===== src/rtl/failval_rd_arbiter.sv =====
// Round-robin arbiter sharing one failVal ROM read port between two requesters.
// An in-order tag FIFO steers each returned ROM word back to the requester that issued its address.
module failval_rd_arbiter #(
  parameter int W_DATA = 13,
  parameter int W_ADDR = 12,
  parameter int DEPTH  = 4
) (
  input  logic                       clk,
  input  logic                       rst,
  input  logic                       req0_addr_valid,
  output logic                       req0_addr_ready,
  input  logic [W_ADDR-1:0]          req0_addr_data,
  input  logic                       req1_addr_valid,
  output logic                       req1_addr_ready,
  input  logic [W_ADDR-1:0]          req1_addr_data,
  output logic                       req0_data_valid,
  input  logic                       req0_data_ready,
  output logic signed [W_DATA-1:0]   req0_data,
  output logic                       req1_data_valid,
  input  logic                       req1_data_ready,
  output logic signed [W_DATA-1:0]   req1_data,
  output logic                       mem_addr_valid,
  input  logic                       mem_addr_ready,
  output logic [W_ADDR-1:0]          mem_addr_data,
  input  logic                       mem_data_valid,
  output logic                       mem_data_ready,
  input  logic signed [W_DATA-1:0]   mem_data,
  output logic [$clog2(DEPTH+1)-1:0] outstanding
);

  localparam int CW = $clog2(DEPTH + 1);
  localparam int PW = $clog2(DEPTH);

  logic [DEPTH-1:0] tags;
  logic [PW-1:0]    wr_ptr;
  logic [PW-1:0]    rd_ptr;
  logic [CW-1:0]    count;
  logic             last_grant;
  logic             lock;
  logic             lock_id;

  logic winner;
  logic winner_valid;
  logic not_full;
  logic not_empty;
  logic head;
  logic push;
  logic pop;

  // A stalled address keeps its grant until the ROM port takes it, so the address never changes under it.
  always_comb begin
    winner = 1'b0;
    if (lock) begin
      winner = lock_id;
    end else if (req0_addr_valid && req1_addr_valid) begin
      winner = ~last_grant;
    end else if (req1_addr_valid) begin
      winner = 1'b1;
    end
  end

  assign winner_valid    = winner ? req1_addr_valid : req0_addr_valid;
  assign not_full        = (count != CW'(DEPTH));
  assign not_empty       = (count != '0);
  assign head            = tags[rd_ptr];

  assign mem_addr_valid  = winner_valid && not_full;
  assign mem_addr_data   = winner ? req1_addr_data : req0_addr_data;
  assign req0_addr_ready = !winner && mem_addr_ready && not_full;
  assign req1_addr_ready = winner && mem_addr_ready && not_full;

  assign req0_data_valid = mem_data_valid && not_empty && !head;
  assign req1_data_valid = mem_data_valid && not_empty && head;
  assign req0_data       = mem_data;
  assign req1_data       = mem_data;
  assign mem_data_ready  = not_empty && (head ? req1_data_ready : req0_data_ready);

  assign push            = mem_addr_valid && mem_addr_ready;
  assign pop             = mem_data_valid && mem_data_ready;
  assign outstanding     = count;

  // Full is judged on the registered count, so a pop never frees a slot for a push in the same cycle.
  always_ff @(posedge clk or negedge rst) begin
    if (!rst) begin
      tags       <= '0;
      wr_ptr     <= '0;
      rd_ptr     <= '0;
      count      <= '0;
      last_grant <= 1'b1;
      lock       <= 1'b0;
      lock_id    <= 1'b0;
    end else begin
      if (push) begin
        tags[wr_ptr] <= winner;
        wr_ptr       <= wr_ptr + PW'(1);
        last_grant   <= winner;
        lock         <= 1'b0;
      end else if (mem_addr_valid && !mem_addr_ready) begin
        lock    <= 1'b1;
        lock_id <= winner;
      end
      if (pop) begin
        rd_ptr <= rd_ptr + PW'(1);
      end
      if (push && !pop) begin
        count <= count + CW'(1);
      end else if (pop && !push) begin
        count <= count - CW'(1);
      end
    end
  end

endmodule


===== config.mk =====
export PLATFORM = ihp-sg13g2
export DESIGN_NAME = failval_rd_arbiter
export DESIGN_NICKNAME = d
export VERILOG_FILES = /design/src/rtl/failval_rd_arbiter.sv
export SDC_FILE = /design/constraint.sdc
export NUM_CORES = 1
export LEC_CHECK = 0
export BUFFER_PORTS_ARGS = -buffer_cell sg13g2_buf_2
export CAP_MARGIN = 20
export CORE_MARGIN = 20
export CORE_UTILIZATION = 41
export DETAILED_ROUTE_END_ITERATION = 16
export GPL_ROUTABILITY_DRIVEN = 0
export PLACE_DENSITY_LB_ADDON = 0.1
export REMOVE_ABC_BUFFERS = 1
export SLEW_MARGIN = 25
export SYNTH_ARGS = -nofsm -noshare
export SYNTH_HDL_FRONTEND = slang
export SYNTH_SLANG_ARGS = --single-unit

===== constraint.sdc =====
create_clock -name clk -period 1.4 [get_ports clk]
set_input_delay 0.14 -clock clk [delete_from_list [all_inputs] [get_ports clk]]
set_output_delay 0.14 -clock clk [all_outputs]
set_load 0.005 [all_outputs]

==> key figures <==
Outcome
  • Outcome: finished clean

Routing
  • DRT Pass-1 Iters: 4
  • Final ANT Viol Nets: 0
  • Drt first-iter violations: 17
  • Final WL: 4210 um
  • Via/cell ratio: 5.56
  • DR vias: 817
  • Routed wire per std cell: 28.6 um
  • Post-route DRC violation count: 0

Logic synthesis
  • Syn_area_per_cell: 15.6 um2
  • Cell Area, Synth: 1810 um2
  • Post-synth top area share: 37.8%
  • Leading post-synthesis cells by cell area: dfrbpq_1 38%, mux2_1 18%, buf_1 11%, xnor2_1 5.6%, o21ai_1 3.0%
  • Synth unique cells: 26
  • Synth warn: 1
  • Leading area contributor after synthesis: dfrbpq_1
  • Mapped Cells: 116
  • Synthesis-stage register bit count: 14
  • Post-synthesis sequential area ratio: 37.8%

Floorplan
  • Core ar.: 4010 um2
  • Chip width: 107 um
  • Top Ports: 92
  • Initial Util: 45.3%
  • Die area: 11300 um2
  • DIE HEIGHT: 107 um
  • Number of tap cells inserted: 0
  • Row Count: 16

GRT
  • Metal2 Use GR: 14.6%
  • GR Util Metal3: 7.64%
  • Largest net degree at the start of global routing: 9
  • First-pass GRT wire length: 6410 um
  • Metal4 Use GR: 0%
  • All-Layer GR Usage: 5.34%
  • Grt total ovfl: 0
  • Grt peak-use layer: Metal2
  • Initial antenna violation count: 0
  • Vias in the first global route: 890

Critical path
  • Crit start category: flop
  • Arr. time, crit path: 1.34 ns
  • Worst r2r src: rd_ptr[0]
  • Worst setup startpoint: rd_ptr[0]
  • Register-to-Register Path Depth: 5
  • Crit path to: outstanding[1]
  • Reg-to-reg endpoint: outstanding[1]
  • CP max stage cell: mux4_1
  • CP max stage delay: 0.28 ns
  • Crit path kind: flop to flop
  • Most Frequent Cell on Critical Path: mux2_2
  • Critical Path End Type: flop
  • Critical path, cell by cell: mux4_1 > mux2_2 > nor2b_2 > mux2_2 > xnor2_1
  • Peak fanout along the critical path: 5
  • R2R Setup Slk: 0.13 ns
  • Data required, critical path: 1.47 ns

Placed design
  • DP HPWL: 3560 um
  • Placed inst area: 2110 um2
  • Buffers on Ports: 52
  • Pre-CTS WS: 0.154 ns
  • Post-Place Cells: 144

STA
  • Hold Vio Cnt, Final: 0
  • Setup Total Neg Slack: 0 ns
  • Period utilization: 90.7%
  • Worst-Margin Slew: 0.260 ns
  • Slew Limit Fails: 0
  • RSZ-0062 raised after global routing: no
  • Post-route clock skew: 0.00686 ns
  • Worst setup margin: 0.131 ns
  • Fmax: 788 MHz
  • Fin crit period: 1.27 ns
  • Setup violators final: 0
  • Pins over their fanout limit: 0
  • Slew HR: 89.6%

Clock tree
  • Clock Tree Buf Depth: 2
  • Clk root buf: buf_2
  • Clock H-tree levels: 1
  • Clock sink count: 14
  • CTS tree: built
  • Clk slew on worst S/H paths: 0.08 ns
  • Total CTS buffers: 3
  • # Post-CTS Setup Buffers: 0
  • Worst-skew pair later-pin latency: 0.17 ns

Power
  • Worst VDD drop: 6040 uV
  • Leakage: 129 nW
  • Power per standard cell area: 860 nW/um2

Final layout
  • Diodes inserted: 0
  • Fraction of layout cells with a size suffix above 1: 40.8%
  • Final Cell Area: 2140 um2
  • P&R area growth vs syn: 17.9%
  • Core Util, Final: 53.4%
  • Total Nets Final: 194
  • Non-Filler Instances: 147

Run
  • Max Cap Viol: 0

Hold path
  • Hold WC Path Type: primary input to flop
==> metal layers <==
metal | vias to the layer above | wire (um) | part of all wire (%)
Metal4 | 0 | 21 | 0.50
Metal5 | - | 0 | 0
Metal3 | 6 | 1520 | 36
Metal2 | 372 | 2660 | 63
Metal1 | 439 | - | -
==> stage by stage <==
stage               hold slack, ns  total power [W]
floorplan                    0.237          0.00145
global placement             0.280          0.00174
detailed placement           0.280          0.00175
CTS                          0.141          0.00186
global route                 0.152          0.00196
finish                       0.149          0.00184
==> area by class of cell <==
type / count / area [um2]
multi-input combinational: 69 / 896
clock buffer: 3 / 27.2
sequential: 14 / 686
inverter: 5 / 27.2
fill: 235 / 1870
timing repair buffer: 56 / 503
==> cell families (layout without fill, tap and decap cells) <==
kind of cell	count (synthesis)	in the layout	share of synthesized area, %
buffers and inverters	33	64	12.8
AND/OR/NAND/NOR	29	29	14.8
XOR/XNOR	7	7	5.60
multiplexers	21	21	22.3
flip-flops	14	14	37.8
AO/OA/AOI/OAI	12	12	6.70
==> cell usage after synthesis, drive strengths merged <==
library cell	number
nand2b	3
buf	28
nand4	1
dfrbpq	14
and3	1
xnor2	7
inv	5
nor3	2
mux2	20
or3	1
a21oi	3
o21ai	6
nor2	5
a221oi	1
or2	1
a21o	2
and2	2
mux4	1
nand3b	2
nor2b	4
nand2	5
nand3	2
==> critical path, delay by kind of cell, from the launching register on <==
family	cells	cell delay [ns]
xor+xnor	1	0.09
mux	3	0.67
flops	1	0.24
simple gates	1	0.17
==> where the power goes <==
part	internal [W]	total [W]	switching, W
sequential	0.000798	0.000916	0.000118
combinational	0.000495	0.000808	0.000313
clock	0.0000431	0.000116	0.0000727
total	0.00134	0.00184	0.000504
==> cell usage in the layout, fill, tap and decap left out <==
cell	n
nand3b_1	2
nor2_2	1
mux2_2	2
a21oi_1	3
or3_1	1
buf_1	3
nor2b_1	3
nor3_1	2
nand2_1	5
dfrbpq_1	14
nand4_1	1
nor2_1	4
a21o_1	2
mux4_1	1
inv_1	5
nand2b_1	3
xnor2_1	7
a221oi_1	1
or2_1	1
nand3_1	2
and3_1	1
mux2_1	18
o21ai_1	6
and2_1	2
nor2b_2	1
buf_2	56
==> sequential cells by signal, indices dropped and copies added (netlist names) <==
| name | cells |
|---|---|
| tags | 4 |
| last_grant | 1 |
| lock | 1 |
| outstanding | 3 |
| lock_id | 1 |
| wr_ptr | 2 |
| rd_ptr | 2 |
==> timing repair <==
action | in CTS | in global routing
hold buffers | 0 | 0
endpoints found under the setup margin | 0 | 8
resized for setup | 0 | 1
==> worst min-delay path by stage <==
stage	startpoint	end	slack [ns]	cells after the start
CTS	req0_addr_valid	last_grant	0.14	3
global placement	mem_data[6]	req1_data[6]	0.28	0
detailed placement	mem_data[6]	req1_data[6]	0.28	0
global route	req0_addr_valid	last_grant	0.15	3
floorplan	rst	last_grant	0.24	0
finish	req0_addr_valid	last_grant	0.15	3
Note: power is estimated with default switching activity, not from simulation.
